### src/rtl/aes_pkg.sv
// Shared AES types, field-multiply helpers and FSM encoding for the AES datapath blocks.
// No ports. Used by inv_mixcolumn_col and inv_mixcolumns.
package aes_pkg;

   localparam int unsigned BYTE_W  = 8;
   localparam int unsigned COL_W   = 32;
   localparam int unsigned STATE_W = 128;

   typedef logic [BYTE_W-1:0]  byte_t;
   typedef logic [COL_W-1:0]   column_t;
   typedef logic [STATE_W-1:0] state_t;

   // Low byte of the AES reduction polynomial x^8+x^4+x^3+x+1
   localparam byte_t AES_POLY = 8'h1B;

   typedef enum logic [1:0] {
      ST_IDLE = 2'd0,
      ST_BUSY = 2'd1,
      ST_DONE = 2'd2
   } fsm_e;

   // Multiply by x in GF(2^8)
   function automatic byte_t xtime(input byte_t b);
      return {b[6:0], 1'b0} ^ (b[7] ? AES_POLY : 8'h00);
   endfunction

   function automatic byte_t gmul9(input byte_t b);
      byte_t x2, x4, x8;
      x2 = xtime(b);
      x4 = xtime(x2);
      x8 = xtime(x4);
      return x8 ^ b;
   endfunction

   function automatic byte_t gmul11(input byte_t b);
      byte_t x2, x4, x8;
      x2 = xtime(b);
      x4 = xtime(x2);
      x8 = xtime(x4);
      return x8 ^ x2 ^ b;
   endfunction

   function automatic byte_t gmul13(input byte_t b);
      byte_t x2, x4, x8;
      x2 = xtime(b);
      x4 = xtime(x2);
      x8 = xtime(x4);
      return x8 ^ x4 ^ b;
   endfunction

   function automatic byte_t gmul14(input byte_t b);
      byte_t x2, x4, x8;
      x2 = xtime(b);
      x4 = xtime(x2);
      x8 = xtime(x4);
      return x8 ^ x4 ^ x2;
   endfunction

endpackage

### src/rtl/inv_mixcolumn_col.sv
// Combinational InvMixColumns on one 32-bit column (row r = bits [8r+7:8r]).
// Ports: col_i  - input column
//        col_o  - transformed column
module inv_mixcolumn_col
   import aes_pkg::*;
(
   input  column_t col_i,
   output column_t col_o
);

   byte_t a0, a1, a2, a3;

   assign a0 = col_i[7:0];
   assign a1 = col_i[15:8];
   assign a2 = col_i[23:16];
   assign a3 = col_i[31:24];

   // Circulant {14,11,13,9} matrix row by row
   assign col_o[7:0]   = gmul14(a0) ^ gmul11(a1) ^ gmul13(a2) ^ gmul9(a3);
   assign col_o[15:8]  = gmul9(a0)  ^ gmul14(a1) ^ gmul11(a2) ^ gmul13(a3);
   assign col_o[23:16] = gmul13(a0) ^ gmul9(a1)  ^ gmul14(a2) ^ gmul11(a3);
   assign col_o[31:24] = gmul11(a0) ^ gmul13(a1) ^ gmul9(a2)  ^ gmul14(a3);

endmodule

### src/rtl/inv_mixcolumns.sv
// Iterative InvMixColumns(in ^ key) with level-held start/finish handshake.
// Ports: clk           - clock, rising edge
//        rst           - asynchronous reset, active low
//        start         - level request, held until finish is seen
//        in, key       - state and round key, sampled on the capture edge
//        finish        - result valid while start is still high
//        invmixcolumns - result register
// Macro INV_MIXCOLUMNS_UNROLL_EN: four column instances, all columns in one BUSY edge.
module inv_mixcolumns
   import aes_pkg::*;
(
   input  logic               clk,
   input  logic               rst,
   input  logic               start,
   input  logic [STATE_W-1:0] in,
   input  logic [STATE_W-1:0] key,
   output logic               finish,
   output logic [STATE_W-1:0] invmixcolumns
);

   fsm_e        state_q, state_d;
   state_t      work_q, work_d;
   state_t      result_q, result_d;
   logic [1:0]  col_q, col_d;
   logic        finish_q, finish_d;
   logic        last_col;

`ifdef INV_MIXCOLUMNS_UNROLL_EN
   state_t      all_cols;

   // All four columns transformed in parallel
   for (genvar c = 0; c < 4; c++) begin : g_col
      inv_mixcolumn_col u_col (
         .col_i (work_q[c*COL_W +: COL_W]),
         .col_o (all_cols[c*COL_W +: COL_W])
      );
   end

   assign last_col = 1'b1;
`else
   column_t     col_in, col_out;

   // Single shared column instance, column selected by the counter
   assign col_in = work_q[{col_q, 5'd0} +: COL_W];

   inv_mixcolumn_col u_col (
      .col_i (col_in),
      .col_o (col_out)
   );

   assign last_col = (col_q == 2'd3);
`endif

   // State and datapath registers
   always_ff @(posedge clk or negedge rst) begin
      if (!rst) begin
         state_q  <= ST_IDLE;
         work_q   <= '0;
         result_q <= '0;
         col_q    <= 2'd0;
         finish_q <= 1'b0;
      end else begin
         state_q  <= state_d;
         work_q   <= work_d;
         result_q <= result_d;
         col_q    <= col_d;
         finish_q <= finish_d;
      end
   end

   // Next-state logic; dropping start anywhere returns to IDLE
   always_comb begin
      state_d = state_q;
      unique case (state_q)
         ST_IDLE: if (start) state_d = ST_BUSY;
         ST_BUSY: begin
            if (!start)        state_d = ST_IDLE;
            else if (last_col) state_d = ST_DONE;
         end
         ST_DONE: if (!start) state_d = ST_IDLE;
         default: state_d = ST_IDLE;
      endcase
   end

   // Datapath and registered-output next values
   always_comb begin
      work_d   = work_q;
      result_d = result_q;
      col_d    = col_q;
      finish_d = finish_q;
      unique case (state_q)
         ST_IDLE: begin
            finish_d = 1'b0;
            if (start) begin
               work_d = in ^ key;
               col_d  = 2'd0;
            end
         end
         ST_BUSY: begin
            // Aborting edge writes nothing; earlier columns are kept
            if (start) begin
`ifdef INV_MIXCOLUMNS_UNROLL_EN
               result_d = all_cols;
`else
               result_d[{col_q, 5'd0} +: COL_W] = col_out;
`endif
               col_d = col_q + 2'd1;
               if (last_col) finish_d = 1'b1;
            end
         end
         ST_DONE: if (!start) finish_d = 1'b0;
         default: finish_d = 1'b0;
      endcase
   end

   assign finish        = finish_q;
   assign invmixcolumns = result_q;

endmodule
### config.mk
export PLATFORM = asap7
export DESIGN_NAME = inv_mixcolumns
export DESIGN_NICKNAME = d
export VERILOG_FILES = /design/src/rtl/aes_pkg.sv /design/src/rtl/inv_mixcolumn_col.sv /design/src/rtl/inv_mixcolumns.sv
export SDC_FILE = /design/constraint.sdc
export NUM_CORES = 1
export LEC_CHECK = 0
export ABC_AREA = 1
export BUFFER_PORTS_ARGS = -buffer_cell BUFx4_ASAP7_75t_R
export CAP_MARGIN = 25
export CORE_UTILIZATION = 28
export CORNER = TC
export DETAILED_ROUTE_END_ITERATION = 10
export PLACE_DENSITY_LB_ADDON = 0.3
export SLEW_MARGIN = 15
export SYNTH_ARGS = -nofsm -noshare
export SYNTH_HDL_FRONTEND = slang
export SYNTH_SLANG_ARGS = --single-unit
### constraint.sdc
# times in ps, capacitances in fF
create_clock -name clk -period 1130 [get_ports clk]
set_input_delay 169.5 -clock clk [delete_from_list [all_inputs] [get_ports clk]]
set_output_delay 169.5 -clock clk [all_outputs]
set_load 0.5 [all_outputs]
==> flow_summary_export.csv, run 1 <==
group,metric,value,unit
layout,layout_common_cells,"BUFx4, NOR2x1, XOR2x2",
timing,timing.final.hold_violations,0,
timing,setup_viol,0,
grt,grt_use_total,7.26,%
logic_synthesis,yosys.area_share.simple,18.4,%
logic_synthesis,ys_warn_count,1,
setup_path,r2r_end,"invmixcolumns[115]",
layout,fin_nets,2828,
status,outcome,"complete, but fails checks",
routing,num_vias,18412,
logic_synthesis,synthCells,1963,
place,place_area,330,µm²
clock_network,cts_setup_buffers,0,
routing,vias_per_cell,6.41,
timing,hold_slack,59.6,ps
timing,fin_crit_sh,64.3,%
timing,rsz0062_at_grt,"false",
routing,ant_nets,0,
floorplanning,die_h,33.4,µm
worst_hold_path,hold_path.class,"flop to flop",
timing,layout_min_cycle_time,727,ps
clock_network,path_clk_slew,20,ps
logic_synthesis,synth.avg_cell_area,0.141,µm²
setup_path,crit_path_start_kind,"flop",
clock_network,cts_buffers,18,
clock_network,cts_resized,0,
floorplanning,die_area,1120,µm²
layout,layout-drive-gt1-share,33.9,%
layout,diodes,0,
layout,final_common_cell,"BUFx4",
setup_path,r2r_slack,403,ps
worst_hold_path,hold_end,"finish",
logic_synthesis,ys_ff_latch,261,
timing,setup_tns,0,ps
clock_network,worstSkewPairLatency,93,ps
place,routabilityCongestion,0.568,
routing,wl_per_cell,2.38,µm
logic_synthesis,ys_seq_area_share,35.8,%
routing,wirelength,6820,µm
worst_hold_path,worstHoldPathCells,1,
logic_synthesis,synthAdderAreaFrac,0,%
floorplanning,core.rowCount,116,
status,violations,"max-slew violations",
grt,grt-ovfl-total,0,
logic_synthesis,synth_comb_area_leader,"XOR/XNOR gates",
floorplanning,core_area,983,µm²
grt,grt_pass1_wl,10100,µm
floorplanning,die_x,33.4,µm
timing,slew_violations,60,
clock_network,cts_sinks,261,
setup_path,critPathCaptureType,"flop",
logic_synthesis,syn_area,276,µm²
floorplanning,initial_core_util,28.1,%
clock_network,cts_hold_buf,0,
setup_path,reg2regPathDepth,14,
layout,instances_no_fill,2871,
setup_path,arrival,789,ps
timing,fmax,1380,MHz
logic_synthesis,synth_compound_area_share,18.2,%
worst_hold_path,worstHoldStart,"finish",
layout,syn2layout_area_growth,22.5,%
place,dpl.hpwl,5450,µm
grt,grt_pass1_vias,17309,
setup_path,path_class,"flop to flop",
grt,grt_max_degree,144,
place,numPortBuffers,387,
clock_network,cts_root_buf,"BUFx8",
layout,final_cell_area,338,µm²
setup_path,worst_r2r_startpoint,"col_q[0]",
place,place_inst,2837,
setup_path,cp_data_required_time,1192,ps
run,maxCapViolCount,0,
timing,relSlewSlack,-20.1,%
logic_synthesis,synthDistinctLibCells,30,
clock_network,tritoncts,"built",
logic_synthesis,synth_xor_area_share,20.4,%
timing,worst_pin_slew,384,ps
clock_network,clk_path_buf_depth,3,
routing,drt_iter0_drc,278,
floorplanning,ioPinCount,388,
clock_network,htree_levels,1,
routing,drc,0,
timing,clock-skew-final,11.7,ps
routing,drtPass1Iterations,4,
setup_path,cp_max_fo,42,
==> through the flow <==
step	setup slack [ps]	util [%]
after floorplan	689	-
after global placement	422	33.5
after detailed placement	415	33.6
after CTS	402	34.3
after global routing	361	34.4
final	403	34.4
==> layout make-up <==
cell class	count	area (µm²)
clock buffers	25	6.56
tie cells	261	11.4
inverters	274	12.2
multi-input cells	1350	157
fillers	4552	644
clock inverters	6	0.802
well taps	291	8.49
repair buffers	403	42.5
flip-flops and latches	261	98.9
==> metal layers <==
metal,vias to the layer above,part of all wire (%),track usage (%),wire (µm)
M5,0,3.4,1.44,234
M2,10276,43,18.1,2910
M1,6983,-,-,-
M6,0,0,0,0
M3,972,45,13.6,3060
M4,181,8.9,2.39,608
M7,-,0,0,0
==> kinds of logic after synthesis <==
logic type / Yosys count
AO/OA/AOI/OAI: 462
flip-flops: 261
other: 1
AND/OR/NAND/NOR: 538
XOR/XNOR: 350
buffers and inverters: 351
==> worst max path at each step <==
stage,endpoint,cells past startpoint,slack (ps),start
global route,invmixcolumns[51],14,361,col_q[0]
global placement,invmixcolumns[115],14,422,col_q[0]
floorplan,invmixcolumns[100],13,689,col_q[0]
CTS,invmixcolumns[19],14,402,col_q[0]
detailed placement,invmixcolumns[115],14,415,col_q[0]
finish,invmixcolumns[115],14,403,col_q[0]
==> critical path, stage by stage, from the launching register on <==
cell and delay, ps:
DFFASRHQNx1 149, INVx4 98, NOR2x2 91, AOI22x1 23
NAND2x1 33, INVx1 23, AOI21x1 25, NOR2x1 66
NAND2x1 51, AOI21x1 24, INVx1 21, AOI21x1 15
OAI21x1 19, NAND2x2 17, AOI21x1 15
==> sequential cells by signal, indices dropped and copies added, names as in the netlist <==
register       count
col_q              2
finish             1
invmixcolumns    128
state_q            2
work_q           128
==> synth_stat cells (all sizes together) <==
| master | instances | share of area (%) |
|---|---|---|
| OAI22 | 2 | 0.11 |
| AO21 | 130 | 4.1 |
| BUF | 77 | 2.8 |
| NAND2 | 180 | 6.4 |
| AND2 | 6 | 0.19 |
| OAI21 | 86 | 3.6 |
| INV | 274 | 4.4 |
| XOR2 | 332 | 19 |
| TIEHI | 1 | 0.016 |
| XNOR2 | 18 | 1.0 |
| NAND3 | 13 | 0.75 |
| NOR3 | 4 | 0.23 |
| AOI22 | 28 | 1.5 |
| AO32 | 1 | 0.042 |
| DFFASRHQN | 261 | 36 |
| AOI21 | 170 | 7.2 |
| NOR2 | 334 | 11 |
| OA21 | 45 | 1.7 |
| OR3 | 1 | 0.032 |
Power of run 1 is left out: the tool's default activity adds up to more than one toggle a clock period on the data nets, which glitch-free logic cannot reach.
==> inputs of run 2 (changes only) <==
==> constraint.sdc (replaced) <==
# times in ps, capacitances in fF
create_clock -name clk -period 677 [get_ports clk]
set_input_delay 101.55 -clock clk [delete_from_list [all_inputs] [get_ports clk]]
set_output_delay 101.55 -clock clk [all_outputs]
set_load 0.5 [all_outputs]
==> run 2 against run 1 <==
Against the previous run: the run now ends clean; wire length up 0.28%; sequential share of layout area up 0.11 points; clock skew is 1.2 ps higher; critical path depth grew 1; utilization down 0.13 points; cell area fell by 0.38%; flip-flop and latch count is the same; final cell count did not move; setup slack got worse by 320 ps; non-clock buffer count increased by 3.
==> flow_summary_export.csv, run 2 (synthesis gave the netlist of run 1 again) <==
group,metric,value,unit
floorplanning,initial_core_util,28.1,%
grt,grt_pass1_vias,17256,
setup_path,cp_max_fo,65,
timing,relSlewSlack,22.3,%
setup_path,cp_slowest_cell,"DFFASRHQNx1",
setup_path,cp_data_required_time,734,ps
setup_path,worstPathCellList,"BUFx10 -> NOR2x2 -> BUFx3 -> AOI22x1 -> NAND2x1 -> INVx1 -> AOI21x1 -> NOR2x1 -> NAND2x1 -> NAND2x1 -> XOR2x1 -> INVx1 -> AOI21x1 -> NOR2x2 -> AOI21x1",
timing,layout_min_cycle_time,592,ps
clock_network,cts_sinks,261,
layout,fin_nets,2830,
routing,wl_per_cell,2.38,µm
layout,regArea,98.9,µm²
timing,timing.final.hold_violations,0,
place,dpl.hpwl,5520,µm
layout,final_common_cell,"BUFx4",
routing,num_vias,18232,
setup_path,critical-path-max-stage-delay,75,ps
routing,drt_iter0_drc,286,
run,maxCapViolCount,0,
setup_path,worst_r2r_startpoint,"col_q[0]",
timing,slew_violations,0,
timing,setup_tns,0,ps
clock_network,tritoncts,"built",
clock_network,cts_resized,0,
floorplanning,die_h,33.4,µm
grt,grt_use_total,7.29,%
timing,worst_pin_slew,249,ps
clock_network,cts_root_buf,"BUFx8",
timing,hold_slack,20.0,ps
layout,layout_common_cells,"BUFx4, NOR2x1, XOR2x2",
layout,layout-drive-gt1-share,33.9,%
clock_network,worstSkewPairLatency,92,ps
layout,diodes,0,
worst_hold_path,hold_path.class,"primary input to async pin",
floorplanning,die_area,1120,µm²
grt,grt_max_degree,108,
routing,drtPass1Iterations,4,
routing,drc,0,
floorplanning,ioPinCount,388,
timing,clock-skew-final,12.8,ps
floorplanning,core_area,983,µm²
grt,grt_pass1_wl,10200,µm
routing,wirelength,6840,µm
place,numPortBuffers,387,
setup_path,critPathCaptureType,"flop",
clock_network,cts_buffers,17,
clock_network,path_clk_slew,17,ps
setup_path,crit_path_start_kind,"flop",
setup_path,arrival,649,ps
clock_network,cts_setup_buffers,0,
layout,syn2layout_area_growth,22.0,%
routing,vias_per_cell,6.35,
floorplanning,die_x,33.4,µm
clock_network,cts_hold_buf,0,
layout,multiInputGateArea,157,µm²
routing,dr_wl_m4,617,µm
setup_path,cp-startpoint,"col_q[0]",
timing,fmax,1690,MHz
timing,setup_viol,0,
status,outcome,"finished, final reports clean",
timing,fin_crit_sh,87.4,%
timing,rsz0062_at_grt,"false",
routing,route.m3.wl,3080,µm
routing,ant_nets,0,
clock_network,clk_path_buf_depth,3,
place,routabilityCongestion,0.574,
clock_network,htree_levels,1,
grt,grt-ovfl-total,0,
floorplanning,core.rowCount,116,
routing,m2_length,2980,µm
layout,fillCellCount,4543,
setup_path,path_class,"flop to flop",
run 2: cell types whose count changed in the layout (fill, tap and decap cells not counted):
cell / before / now
BUFx3: 9 / 8
CKINVDCx6p67: 1 / 0
BUFx6f: 1 / 7
BUFx8: 6 / 5
BUFx16f: 19 / 14
BUFx10: 3 / 5
INVx3: 1 / 2
BUFx24: 2 / 1
run 2: final timing paths:
kind,end,slack [ps],depth (start not counted)
max in group asynchronous,work_q[108],449,3
min in group clk,finish,58,1
hold reg to reg,finish,58,1
setup / recovery,invmixcolumns[52],85,15
hold / removal,invmixcolumns[14],20,1
setup reg to reg,invmixcolumns[52],85,15
run 2: critical path, delay by kind of cell, from the launching register on:
kind | cells | cell delay, ps
buf+inv | 4 | 133
compound gates | 4 | 82
simple gates | 6 | 180
flops | 1 | 75
xor+xnor | 1 | 22
run 2: per-layer routing:
layer	track usage [%]	part of all wire, %	vias up
M3	13.8	45	950
M2	18.4	44	10120
M6	0	0	0
M1	-	-	6987
M4	2.59	9.0	175
M5	1.03	2.4	0
M7	0	0	-
run 2: through the flow:
step	utilization, %	cells	instance area [µm²]	worst slack [ps]
2_1_floorplan	-	2223	288	236
3_3_place_gp	33.6	2842	330	130
6_report	34.3	2871	337	85.0
5_1_grt	34.3	2871	337	70.5
3_5_place_dp	33.6	2842	330	125
4_1_cts	34.3	2870	337	118
run 2: area by class of cell:
cell class                 count  area share [%]
timing repair buffer         406            12.6
clock inverter                 6           0.156
inverter                     274            3.62
tap                          291            2.52
sequential                   261            29.4
tie                          261            3.39
clock buffer                  22            1.70
multi-input combinational   1350            46.7
Power of run 2 is left out for the same reason.
==> inputs of run 3 (changes only) <==
--- a/config.mk
+++ b/config.mk
@@ -10,8 +10,9 @@
 export CAP_MARGIN = 25
 export CORE_UTILIZATION = 28
 export CORNER = TC
+export CTS_BUF_LIST = BUFx16f_ASAP7_75t_R
 export DETAILED_ROUTE_END_ITERATION = 10
-export PLACE_DENSITY_LB_ADDON = 0.3
+export PLACE_DENSITY_LB_ADDON = 0.12
 export SLEW_MARGIN = 15
 export SYNTH_ARGS = -nofsm -noshare
 export SYNTH_HDL_FRONTEND = slang
==> constraint.sdc (replaced) <==
# times in ps, capacitances in fF
create_clock -name clk -period 677 [get_ports clk]
set_input_delay 101.55 -clock clk [delete_from_list [all_inputs] [get_ports clk]]
set_output_delay 101.55 -clock clk [all_outputs]
set_load 1 [all_outputs]
==> run 3 against run 2 <==
Against the previous run: global-route usage increased by 0.20 points; non-clock buffer count increased by 3; critical path depth decreased by 1; die area unchanged; highest routed layer unchanged.
==> flow_summary_export.csv, run 3 (synthesis gave the netlist of run 1 again) <==
group,metric,value,unit
timing,setup_tns,0,ps
setup_path,arrival,667,ps
clock_network,cts_sinks,261,
routing,drc,0,
clock_network,cts_hold_buf,0,
routing,dr_wl_m4,530,µm
floorplanning,core_area,983,µm²
grt,grt_pass1_vias,17135,
timing,layout_min_cycle_time,617,ps
timing,clock-skew-final,8.66,ps
timing,timing.final.hold_violations,0,
setup_path,r2r_slack,60,ps
grt,grt_use_total,7.49,%
setup_path,path_class,"flop to flop",
clock_network,cts_setup_buffers,0,
routing,drt_iter0_drc,323,
layout,layout_common_cells,"BUFx4, NOR2x1, XOR2x2",
floorplanning,die_area,1120,µm²
layout,regArea,98.9,µm²
grt,grt-ovfl-total,0,
layout,syn2layout_area_growth,22.5,%
floorplanning,ioPinCount,388,
layout,fillCellCount,4710,
routing,drtPass1Iterations,4,
setup_path,cp_data_required_time,727,ps
clock_network,cts_buffers,18,
place,place_inst,2845,
floorplanning,initial_core_util,28.1,%
setup_path,cp_max_fo,65,
clock_network,worstSkewPairLatency,76,ps
clock_network,path_clk_slew,16,ps
timing,rsz0062_at_grt,"false",
layout,layout-drive-gt1-share,33.9,%
timing,setup_viol,0,
timing,slew_violations,0,
layout,final_common_cell,"BUFx4",
grt,grt_pass1_wl,10400,µm
routing,dr.max_layer_used,"M5",
routing,vias_per_cell,6.32,
layout,instances_no_fill,2878,
setup_path,critPathCaptureType,"flop",
layout,multiInputGateArea,157,µm²
setup_path,crit_path_start_kind,"flop",
clock_network,cts_root_buf,"BUFx16f",
timing,fmax,1620,MHz
layout,diodes,0,
clock_network,tritoncts,"built",
clock_network,clk_path_buf_depth,3,
grt,grt_max_degree,109,
timing,fin_crit_sh,91.2,%
clock_network,htree_levels,1,
timing,relSlewSlack,29.8,%
routing,wirelength,7020,µm
routing,m2_length,3160,µm
place,numPortBuffers,387,
floorplanning,die_h,33.4,µm
place,routabilityCongestion,0.567,
routing,route.m3.wl,3150,µm
place,dpl.hpwl,5590,µm
status,outcome,"finished, final reports clean",
routing,ant_nets,0,
routing,wl_per_cell,2.44,µm
routing,num_vias,18197,
floorplanning,core.rowCount,116,
floorplanning,die_x,33.4,µm
timing,hold_slack,31.0,ps
run,maxCapViolCount,0,
worst_hold_path,hold_path.class,"primary input to async pin",
timing,worst_pin_slew,225,ps
layout,fin_nets,2834,
clock_network,cts_resized,0,
## run 3: layer usage
layer | global-route usage (%) | vias up
M1 | - | 7004
M2 | 19.2 | 10246
M3 | 14.0 | 768
M4 | 2.42 | 179
M5 | 1.14 | 0
M6 | 0 | 0
M7 | 0 | -
## run 3: cell type report
cell class,count,share of cell area [%]
multi-input cells,1350,46.5
flip-flops and latches,261,29.3
repair buffers,409,12.6
inverters,274,3.61
tie cells,261,3.37
well taps,291,2.51
clock buffers,19,1.80
clock inverters,13,0.336
## run 3: through the flow
step                cell area, µm²  util [%]  setup WS [ps]
floorplan                      288         -            236
global placement               331      33.6           98.9
detailed placement             331      33.6           90.4
CTS                            338      34.4           87.6
global route                   338      34.4           33.6
finish                         338      34.4           59.7
## run 3: worst paths after layout
kind,startpoint,to,depth (start not counted)
worst min-delay path,rst,invmixcolumns[81],1
max in group asynchronous,rst,work_q[6],3
min in group clk,finish,finish,1
worst max-delay path,col_q[0],invmixcolumns[51],14
worst min register to register,finish,finish,1
worst max register to register,col_q[0],invmixcolumns[51],14
## run 3: worst max-delay path, cell delays in order (launching register included)
cell and delay [ps]:
DFFASRHQNx1 74, BUFx6f 46, NOR2x2 65, AOI22x1 32, NAND2x1 30, INVx1 22, AOI21x1 24, NOR2x1 67
NAND2x1 53, AOI21x1 25, INVx1 22, AOI21x1 15, OAI21x1 19, NAND2x2 17, AOI21x1 15
Power of run 3 is left out for the same reason.
